**config.mk**
```make
export PLATFORM = asap7
export DESIGN_NAME = butterfly_inv_flat
export DESIGN_NICKNAME = d
export VERILOG_FILES = /design/src/rtl/fft_pkg.sv /design/src/rtl/butterfly_inv_if.sv /design/src/rtl/butterfly_inv_cmul.sv /design/src/rtl/butterfly_inv.sv /design/src/flat_wrapper.sv
export SDC_FILE = /design/constraint.sdc
export NUM_CORES = 2
export LEC_CHECK = 0
export ABC_AREA = 1
export BUFFER_PORTS_ARGS = -buffer_cell BUFx4_ASAP7_75t_R
export CAP_MARGIN = 20
export CORE_MARGIN = 1
export CORE_UTILIZATION = 40
export CORNER = BC
export DETAILED_ROUTE_END_ITERATION = 8
export SLEW_MARGIN = 20
export SYNTH_ARGS = -nofsm -noshare
export SYNTH_HDL_FRONTEND = slang
export SYNTH_SLANG_ARGS = --single-unit
```
**constraint.sdc**
```tcl
# times in ps, capacitances in fF
create_clock -name clk -period 930 [get_ports clk]
set_input_delay 139.5 -clock clk [delete_from_list [all_inputs] [get_ports clk]]
set_output_delay 139.5 -clock clk [all_outputs]
set_load 3 [all_outputs]
```
**src/rtl/fft_pkg.sv**
```systemverilog
// Shared types and fixed-point constants for the FFT butterfly blocks.
// The functions give the same constants for component widths other than the default.
package fft_pkg;

  localparam int DW_DEFAULT = 16;

  typedef struct packed {
    logic signed [DW_DEFAULT-1:0] re;
    logic signed [DW_DEFAULT-1:0] im;
  } cplx_t;

  function automatic int qshift(input int dw);
    return dw - 1;
  endfunction

  // Half an LSB of the Q1.(dw-1) product, added before the truncating shift.
  function automatic longint round_k(input int dw);
    return longint'(1) << (dw - 2);
  endfunction

  localparam int     QSHIFT  = qshift(DW_DEFAULT);
  localparam longint ROUND_C = round_k(DW_DEFAULT);

endpackage

```
**src/rtl/butterfly_inv_if.sv**
```systemverilog
// Handshake and data bundle of the inverse butterfly: input side x/y/w, output side a/b.
interface butterfly_inv_if #(
  parameter int DW = 16
);
  logic          in_valid;
  logic          in_ready;
  logic [2*DW-1:0] x;
  logic [2*DW-1:0] y;
  logic [2*DW-1:0] w;
  logic          out_valid;
  logic          out_ready;
  logic [2*DW-1:0] a;
  logic [2*DW-1:0] b;
  logic          ovf;

  modport master (
    output in_valid, x, y, w, out_ready,
    input  in_ready, out_valid, a, b, ovf
  );

  modport slave (
    input  in_valid, x, y, w, out_ready,
    output in_ready, out_valid, a, b, ovf
  );
endinterface

```
**src/rtl/butterfly_inv_cmul.sv**
```systemverilog
// cmul: registered four-product stage (S2) and round/reduce stage (S3) of d*conj(w).
// BUTTERFLY_INV_SAT_EN selects clamping with a sticky ovf; otherwise results wrap.
module cmul
  import fft_pkg::*;
#(
  parameter int DW = DW_DEFAULT
) (
  input  logic                 clk,
  input  logic                 rst,
  input  logic                 en,
  input  logic                 in_valid,
  input  logic signed [DW-1:0] d_re,
  input  logic signed [DW-1:0] d_im,
  input  logic signed [DW-1:0] wc_re,
  input  logic signed [DW-1:0] wc_im,
  output logic                 out_valid,
  output logic [2*DW-1:0]      b,
  output logic                 ovf
);
  localparam int PW = 2 * DW;
  localparam int SW = 2 * DW + 1;
  localparam int QS = qshift(DW);
  localparam logic signed [SW-1:0] RND   = SW'(round_k(DW));
  localparam logic signed [DW-1:0] MAX_V = {1'b0, {(DW-1){1'b1}}};
  localparam logic signed [DW-1:0] MIN_V = {1'b1, {(DW-1){1'b0}}};

  logic                 v2;
  logic signed [PW-1:0] p_rr, p_ii, p_ri, p_ir;
  logic signed [SW-1:0] s_re, s_im, r_re, r_im;
  logic signed [DW-1:0] q_re, q_im;

  always_ff @(posedge clk) begin
    if (rst) v2 <= 1'b0;
    else if (en) v2 <= in_valid;
  end

  always_ff @(posedge clk) begin
    if (en) begin
      p_rr <= PW'(d_re) * PW'(wc_re);
      p_ii <= PW'(d_im) * PW'(wc_im);
      p_ri <= PW'(d_re) * PW'(wc_im);
      p_ir <= PW'(d_im) * PW'(wc_re);
    end
  end

  assign s_re = SW'(p_rr) - SW'(p_ii);
  assign s_im = SW'(p_ri) + SW'(p_ir);
  assign r_re = (s_re + RND) >>> QS;
  assign r_im = (s_im + RND) >>> QS;

`ifdef BUTTERFLY_INV_SAT_EN
  logic inr_re, inr_im;

  assign inr_re = (r_re >= SW'(MIN_V)) && (r_re <= SW'(MAX_V));
  assign inr_im = (r_im >= SW'(MIN_V)) && (r_im <= SW'(MAX_V));
  assign q_re   = inr_re ? DW'(r_re) : (r_re[SW-1] ? MIN_V : MAX_V);
  assign q_im   = inr_im ? DW'(r_im) : (r_im[SW-1] ? MIN_V : MAX_V);

  // Only results actually entering S3 may set the flag, never bubbles.
  always_ff @(posedge clk) begin
    if (rst) ovf <= 1'b0;
    else if (en && v2 && !(inr_re && inr_im)) ovf <= 1'b1;
  end
`else
  assign q_re = DW'(r_re);
  assign q_im = DW'(r_im);
  assign ovf  = 1'b0;
`endif

  always_ff @(posedge clk) begin
    if (rst) begin
      out_valid <= 1'b0;
      b         <= '0;
    end else if (en) begin
      out_valid <= v2;
      b         <= {q_re, q_im};
    end
  end

endmodule

```
**src/rtl/butterfly_inv.sv**
```systemverilog
// butterfly_inv: undoes a radix-2 butterfly, a = (x+y)/2, b = ((x-y)/2)*conj(w), 3-cycle pipeline.
// Define BUTTERFLY_INV_SAT_EN to clamp b and raise the sticky ovf; otherwise b wraps.
module butterfly_inv
  import fft_pkg::*;
#(
  parameter int DW = DW_DEFAULT
) (
  input logic            clk,
  input logic            rst,
  butterfly_inv_if.slave bus
);
  localparam logic signed [DW-1:0] MAX_V = {1'b0, {(DW-1){1'b1}}};
  localparam logic signed [DW-1:0] MIN_V = {1'b1, {(DW-1){1'b0}}};

  logic signed [DW-1:0] x_re, x_im, y_re, y_im, w_re, w_im, wc_im;
  logic signed [DW:0]   sum_re, sum_im, dif_re, dif_im;
  logic signed [DW-1:0] a1_re, a1_im, d1_re, d1_im, wc1_re, wc1_im;
  logic [2*DW-1:0]      a2, a3, b3;
  logic                 v1, v3, ovf_q;
  logic                 stall, en;

  assign {x_re, x_im} = bus.x;
  assign {y_re, y_im} = bus.y;
  assign {w_re, w_im} = bus.w;

  assign sum_re = {x_re[DW-1], x_re} + {y_re[DW-1], y_re};
  assign sum_im = {x_im[DW-1], x_im} + {y_im[DW-1], y_im};
  assign dif_re = {x_re[DW-1], x_re} - {y_re[DW-1], y_re};
  assign dif_im = {x_im[DW-1], x_im} - {y_im[DW-1], y_im};

  // -MIN has no DW-bit representation, so it pins to MAX.
  assign wc_im = (w_im == MIN_V) ? MAX_V : -w_im;

  // Whole pipeline freezes only when a finished result is refused; reset always lets it flush.
  assign stall = v3 && !bus.out_ready && !rst;
  assign en    = !stall;

  always_ff @(posedge clk) begin
    if (rst) v1 <= 1'b0;
    else if (en) v1 <= bus.in_valid;
  end

  always_ff @(posedge clk) begin
    if (en) begin
      a1_re  <= DW'(sum_re >>> 1);
      a1_im  <= DW'(sum_im >>> 1);
      d1_re  <= DW'(dif_re >>> 1);
      d1_im  <= DW'(dif_im >>> 1);
      wc1_re <= w_re;
      wc1_im <= wc_im;
      a2     <= {a1_re, a1_im};
    end
  end

  always_ff @(posedge clk) begin
    if (rst) a3 <= '0;
    else if (en) a3 <= a2;
  end

  cmul #(.DW(DW)) u_cmul (
    .clk       (clk),
    .rst       (rst),
    .en        (en),
    .in_valid  (v1),
    .d_re      (d1_re),
    .d_im      (d1_im),
    .wc_re     (wc1_re),
    .wc_im     (wc1_im),
    .out_valid (v3),
    .b         (b3),
    .ovf       (ovf_q)
  );

  assign bus.in_ready  = !stall;
  assign bus.out_valid = v3;
  assign bus.a         = a3;
  assign bus.b         = b3;
  assign bus.ovf       = ovf_q;

endmodule

```
**src/flat_wrapper.sv**
```systemverilog
// flat-port wrapper written by rule: the top's interface ports become plain ports
module butterfly_inv_flat import fft_pkg::*;
#(
  parameter int DW = DW_DEFAULT
)
  (clk, rst, bus_in_valid, bus_x, bus_y, bus_w, bus_out_ready, bus_in_ready, bus_out_valid, bus_a, bus_b, bus_ovf);
  butterfly_inv_if #(.DW(DW)) bus_i ();
  input logic clk;
  input logic rst;
  input wire logic [$bits(bus_i.in_valid)-1:0] bus_in_valid;
  input wire logic [$bits(bus_i.x)-1:0] bus_x;
  input wire logic [$bits(bus_i.y)-1:0] bus_y;
  input wire logic [$bits(bus_i.w)-1:0] bus_w;
  input wire logic [$bits(bus_i.out_ready)-1:0] bus_out_ready;
  output wire logic [$bits(bus_i.in_ready)-1:0] bus_in_ready;
  output wire logic [$bits(bus_i.out_valid)-1:0] bus_out_valid;
  output wire logic [$bits(bus_i.a)-1:0] bus_a;
  output wire logic [$bits(bus_i.b)-1:0] bus_b;
  output wire logic [$bits(bus_i.ovf)-1:0] bus_ovf;
  assign bus_i.in_valid = bus_in_valid;
  assign bus_i.x = bus_x;
  assign bus_i.y = bus_y;
  assign bus_i.w = bus_w;
  assign bus_i.out_ready = bus_out_ready;
  assign bus_in_ready = bus_i.in_ready;
  assign bus_out_valid = bus_i.out_valid;
  assign bus_a = bus_i.a;
  assign bus_b = bus_i.b;
  assign bus_ovf = bus_i.ovf;
  butterfly_inv #(.DW(DW)) u_core (.clk(clk), .rst(rst), .bus(bus_i));
endmodule
```
# Word-level counts from Yosys, hierarchy flattened
# Index checks and enable logic that the tools add are counted.
# word_totals
ff_bits	319
inputBits	100
output_inout_bits	67
word_cells	35
# classes
addsub	9
multipliers	4
eq_ne	1
n_reduce_logical	5
# ops
cell	n
16-bit by 16-bit multiplier with 31-bit output	4
31-bit by 16-bit adder with 31-bit output, second input constant	2
16-bit by 16-bit adder with 17-bit output	2
16-bit by 16-bit subtractor with 17-bit output	2
31-bit adder	1
31-bit subtractor	1
16-bit == test, second input constant	1
16-bit negator	1
1-bit zero test	3
1-bit logical AND	2

# Logic depth before layout (Yosys ltp)
# logic_depth
depth_word	4
mapped_depth	32
ltp_nobuf	29

# Cells and area by module
# From an unflattened synthesis, not the netlist that was laid out.
# hier_totals
cells_unflattened	7505
hier_area_um2	815.766
# modules_own_cells
module	instances	cells_per_inst	area_each_um2
cmul	1	6292	672.619
butterfly_inv	1	1213	143.146

# Worst setup path after synthesis
# No wires, ideal clock.
# synth_timing
path_type	flip-flop to flip-flop
from	reg u_core.wc1_im[1]
to	reg u_core.u_cmul.p_ii[28]
t_arrival_ps	641.4
required_ps	914.8
path_slack_ps	273.4
path_stages_with_launch	30
n_path_buf	3
cell_sequence	DFFHQNx1 BUFx2 BUFx2 BUFx2 NOR2x1 FAx1 XOR2x2 XOR2x2 FAx1 INVx1 FAx1 OR2x2 AOI21x1 AOI21x1 INVx1 FAx1 OA211x2 AOI21x1 AO21x1 AO21x1 AOI21x1 INVx1 AOI21x1 NOR2x1 NOR2x1 INVx1 AOI21x1 OA21x2 XNOR2x2 AO21x1
# synth_via
elab_chain_cells	1
# synth_lines
item	line_no	text
start, declared	butterfly_inv.sv:17	logic signed [DW-1:0] a1_re, a1_im, d1_re, d1_im, wc1_re, wc1_im;
start signal, assigned	butterfly_inv.sv:50	wc1_im <= wc_im;
16-bit by 16-bit multiplier with 31-bit output	butterfly_inv_cmul.sv:40	p_ii <= PW'(d_im) * PW'(wc_im);
end signal, assigned	butterfly_inv_cmul.sv:40	
end, declared	butterfly_inv_cmul.sv:28	logic signed [PW-1:0] p_rr, p_ii, p_ri, p_ir;
# Every way passes these cells.
# A chain may end at the register's enable or synchronous reset.

# Worst setup path in the final report
# layout_timing
from	reg u_core.wc1_re[4]
to	reg u_core.u_cmul.p_rr[26]
# layout_via
elab_chain_cells	1
# layout_lines
item	line_no	text
start, declared	butterfly_inv.sv:17	
start signal, assigned	butterfly_inv.sv:49	wc1_re <= w_re;
16-bit by 16-bit multiplier with 31-bit output	butterfly_inv_cmul.sv:39	p_rr <= PW'(d_re) * PW'(wc_re);
end signal, assigned	butterfly_inv_cmul.sv:39	
end, declared	butterfly_inv_cmul.sv:28	
# Every way passes these cells.

==> flow_metrics.tcl <==
set metrics [dict create \
    grt_max_degree 120 \
    cts-resized-gates 0 \
    cp.depth 25 \
    dieWidth_um 46.6 \
    grt_use_total 0.109 \
    crit_fanout 21 \
    r2r_end "u_core.u_cmul.p_rr[26]$_DFFE_PN_" \
    antenna_left 0 \
    slew_headroom 0.180 \
    yosysWarningCount 1 \
    wirelength_um 19600 \
    cts_setup_buffers 0 \
    synth_xor_area_frac 0.146 \
    ys_ff_latch 319 \
    final_nets 8282 \
    cts.clk_slew.worst_paths_ps 17 \
    hold_path.class "register to register" \
    worstPathArrival_ps 788 \
    num_vias 54309 \
    avgViaCountPerCell 7.08 \
    worst_slew_pin_slew_ps 262 \
    r2r_cells 25 \
    place_hpwl_um 16000 \
    ys_types 42 \
    start_util 0.401 \
    grt_pass1_vias 51959 \
    multi_input_area_sq_um 594 \
    startpoint_type "register" \
    slowest_delay_ps 114 \
    htreeDepth 1 \
    grt_setup_unrepaired "no" \
    slowest_stage "DFFHQNx1" \
    rr_startpoint "u_core.wc1_re[4]$_DFFE_PN_" \
    wl_m3_um 10200 \
    cts_tree "done" \
    clk_latency_ps 72 \
    wire_per_inst_um 2.56 \
    die-area_sq_um 2180 \
    rows 165 \
    synthSimpleGateAreaFrac 0.229 \
    numPortBuffers 165 \
    endpoint_kind "register" \
    setup_violations 0 \
    cp_top_family "adder cells" \
    drtIter0Drc 1269 \
    grt_first_pass_wirelength_um 29500 \
    postCtsHoldBufs 0 \
    crit_required_ps 984 \
    synth-adder-area-share 0.247 \
    hold_viol 0 \
    synth_compound_area_frac 0.123 \
    syn_area_sq_um 797 \
    wl_m2_um 6910 \
    finalSetupTns_ps 0 \
    gp_congestion 0.623 \
    die_height_um 46.6 \
    min_period_ps 734 \
    cp-endpoint "u_core.u_cmul.p_rr[26]$_DFFE_PN_" \
    cp-startpoint "u_core.wc1_re[4]$_DFFE_PN_" \
    ys_seq_area_frac 0.117 \
    coreArea_sq_um 1990 \
    maxCapViolations 0 \
    ios 167 \
    fillers 10248 \
    r2r_setup_slack_ps 196 \
    overflow 0 \
    clock_skew_ps 11.7 \
    drc 0 \
    cts_buffers 20 \
    critPathKind "register to register" \
    firstDrtPassIters 4 \
    synth_comb_area_leader "adder cells" \
    clock_sinks 319 \
    synthToLayoutAreaGrowth_pct 3.12 \
    cpMostUsedCell "INVx1" \
    clock.fmax_ghz 1.36 \
    synth_nets 8346 \
    register_area_sq_um 93.0 \
    slew_viol_final 0 \
    drive_gt1_frac 0.217 \
    antenna_cells 0 \
    period_share 0.790 \
    wl_m4_um 2090 \
    path_buf_inv 5 \
    cts_root_buf "BUFx16f" \
    syn_area_per_cell_sq_um 0.109 \
    status "finished, final reports clean" \
    cts_buffer_depth 3 \
    synthCells 7305 \
]
==> cell families after synthesis <==
group / count (synthesis)
flip-flops: 319
adder cells (fa/ha/maj): 979
other: 1
buffers and inverters: 2277
XOR/XNOR: 721
AO/OA/AOI/OAI: 942
AND/OR/NAND/NOR: 2066
==> per-layer routing <==
metal	track usage	part of all wire
M6	0	0
M5	0.0149	0.021
M7	0	0
M2	0.247	0.35
M3	0.238	0.52
M4	0.0247	0.11
==> metrics by stage <==
stage	worst slack, ps	cell area [sq um]	hold WS (ps)	std cells	util
floorplan	273	797	33.3	7305	-
global placement	209	809	34.1	7631	0.407
detailed placement	208	809	34.4	7631	0.407
CTS	206	822	34.2	7667	0.414
global route	176	822	35.1	7668	0.414
finish	196	822	34.1	7668	0.414
==> Yosys cell counts, drive strengths merged <==
cell type,count,area share
INV,1944,0.11
NOR2,1293,0.14
FA,941,0.24
XOR2,599,0.12
AO21,404,0.044
BUF,333,0.031
DFFHQN,319,0.12
AND2,318,0.035
NAND2,219,0.025
AND3,173,0.019
OA21,173,0.022
OAI21,131,0.019
XNOR2,122,0.025
AOI21,95,0.014
AO32,48,0.0070
MAJ,38,0.0063
OR2,31,0.0034
OAI22,22,0.0040
AO221,17,0.0031
AOI22,15,0.0027
OR4,15,0.0019
AO22,11,0.0018
NAND3,10,0.0022
OA211,10,0.0015
AOI221,8,0.0020
OA22,7,0.0013
NOR3,3,0.00060
OR3,2,0.00022
AND4,1,0.00013
AO31,1,0.00029
OR5,1,0.00015
TIELO,1,0.000055
==> area by class of cell <==
| class | instances | area share |
|---|---|---|
| clock buffers | 27 | 0.0127 |
| clock inverters | 9 | 0.00250 |
| inverters | 1944 | 0.104 |
| multi-input cells | 4708 | 0.723 |
| flip-flops and latches | 319 | 0.113 |
| well taps | 413 | 0.0146 |
| tie cells | 1 | 0.0000532 |
| repair buffers | 247 | 0.0304 |
==> cells in the final DEF, fill, tap and decap left out, types with 5 or more instances in the layout <==
cell / Yosys / layout
OA211x2: 10 / 10
DFFHQNx1: 319 / 319
OAI22x1: 22 / 22
AOI21x1: 95 / 95
INVx1: 1940 / 1938
BUFx3: 8 / 68
NAND2x2: 7 / 7
OR2x2: 31 / 31
AND2x2: 318 / 317
MAJx2: 38 / 38
INVx3: 1 / 5
NOR2x2: 5 / 6
NAND3x1: 9 / 9
NAND2x1: 212 / 212
BUFx4: 0 / 165
FAx1: 941 / 941
AO21x1: 404 / 404
OA22x2: 7 / 7
XNOR2x1: 15 / 15
AO221x1: 17 / 17
XNOR2x2: 107 / 107
BUFx6f: 6 / 13
OAI21x1: 131 / 131
AND3x1: 173 / 173
AOI22x1: 15 / 15
XOR2x2: 583 / 583
XOR2x1: 16 / 16
AO32x1: 48 / 48
NOR2x1: 1288 / 1287
OA21x2: 173 / 173
AOI221x1: 8 / 8
OR4x1: 15 / 15
AO22x1: 11 / 11
BUFx24: 0 / 21
==> how the worst min path moves through the flow <==
stage,start,to,slack (ps),cells past startpoint
floorplan,u_core.a2[0]$_DFFE_PN_,u_core.a2[0]$_DFFE_PN_,33,1
global placement,u_core.a2[2]$_DFFE_PN_,u_core.a2[2]$_DFFE_PN_,34,1
detailed placement,u_core.a2[2]$_DFFE_PN_,u_core.a2[2]$_DFFE_PN_,34,1
CTS,u_core.a2[26]$_DFFE_PN_,u_core.bus.a[26]$_SDFFE_PP0N_,34,1
global route,u_core.a2[0]$_DFFE_PN_,u_core.a2[0]$_DFFE_PN_,35,1
finish,u_core.a2[26]$_DFFE_PN_,u_core.bus.a[26]$_SDFFE_PP0N_,34,1
==> registers in the layout, summed over array words and instances (netlist names) <==
signal                   cells
u_core.v1                    1
u_core.wc1_re               16
u_core.a2                   32
u_core.u_cmul.p_ri          31
u_core.u_cmul.b             32
u_core.u_cmul.v2             1
u_core.a1_re                16
u_core.bus.a                32
u_core.d1_re                16
u_core.u_cmul.out_valid      1
u_core.d1_im                16
u_core.wc1_im               16
u_core.u_cmul.p_ii          31
u_core.a1_im                16
u_core.u_cmul.p_rr          31
u_core.u_cmul.p_ir          31
Power is left out: the tool's default activity adds up to more than one toggle a clock period on the data nets, which glitch-free logic cannot reach.
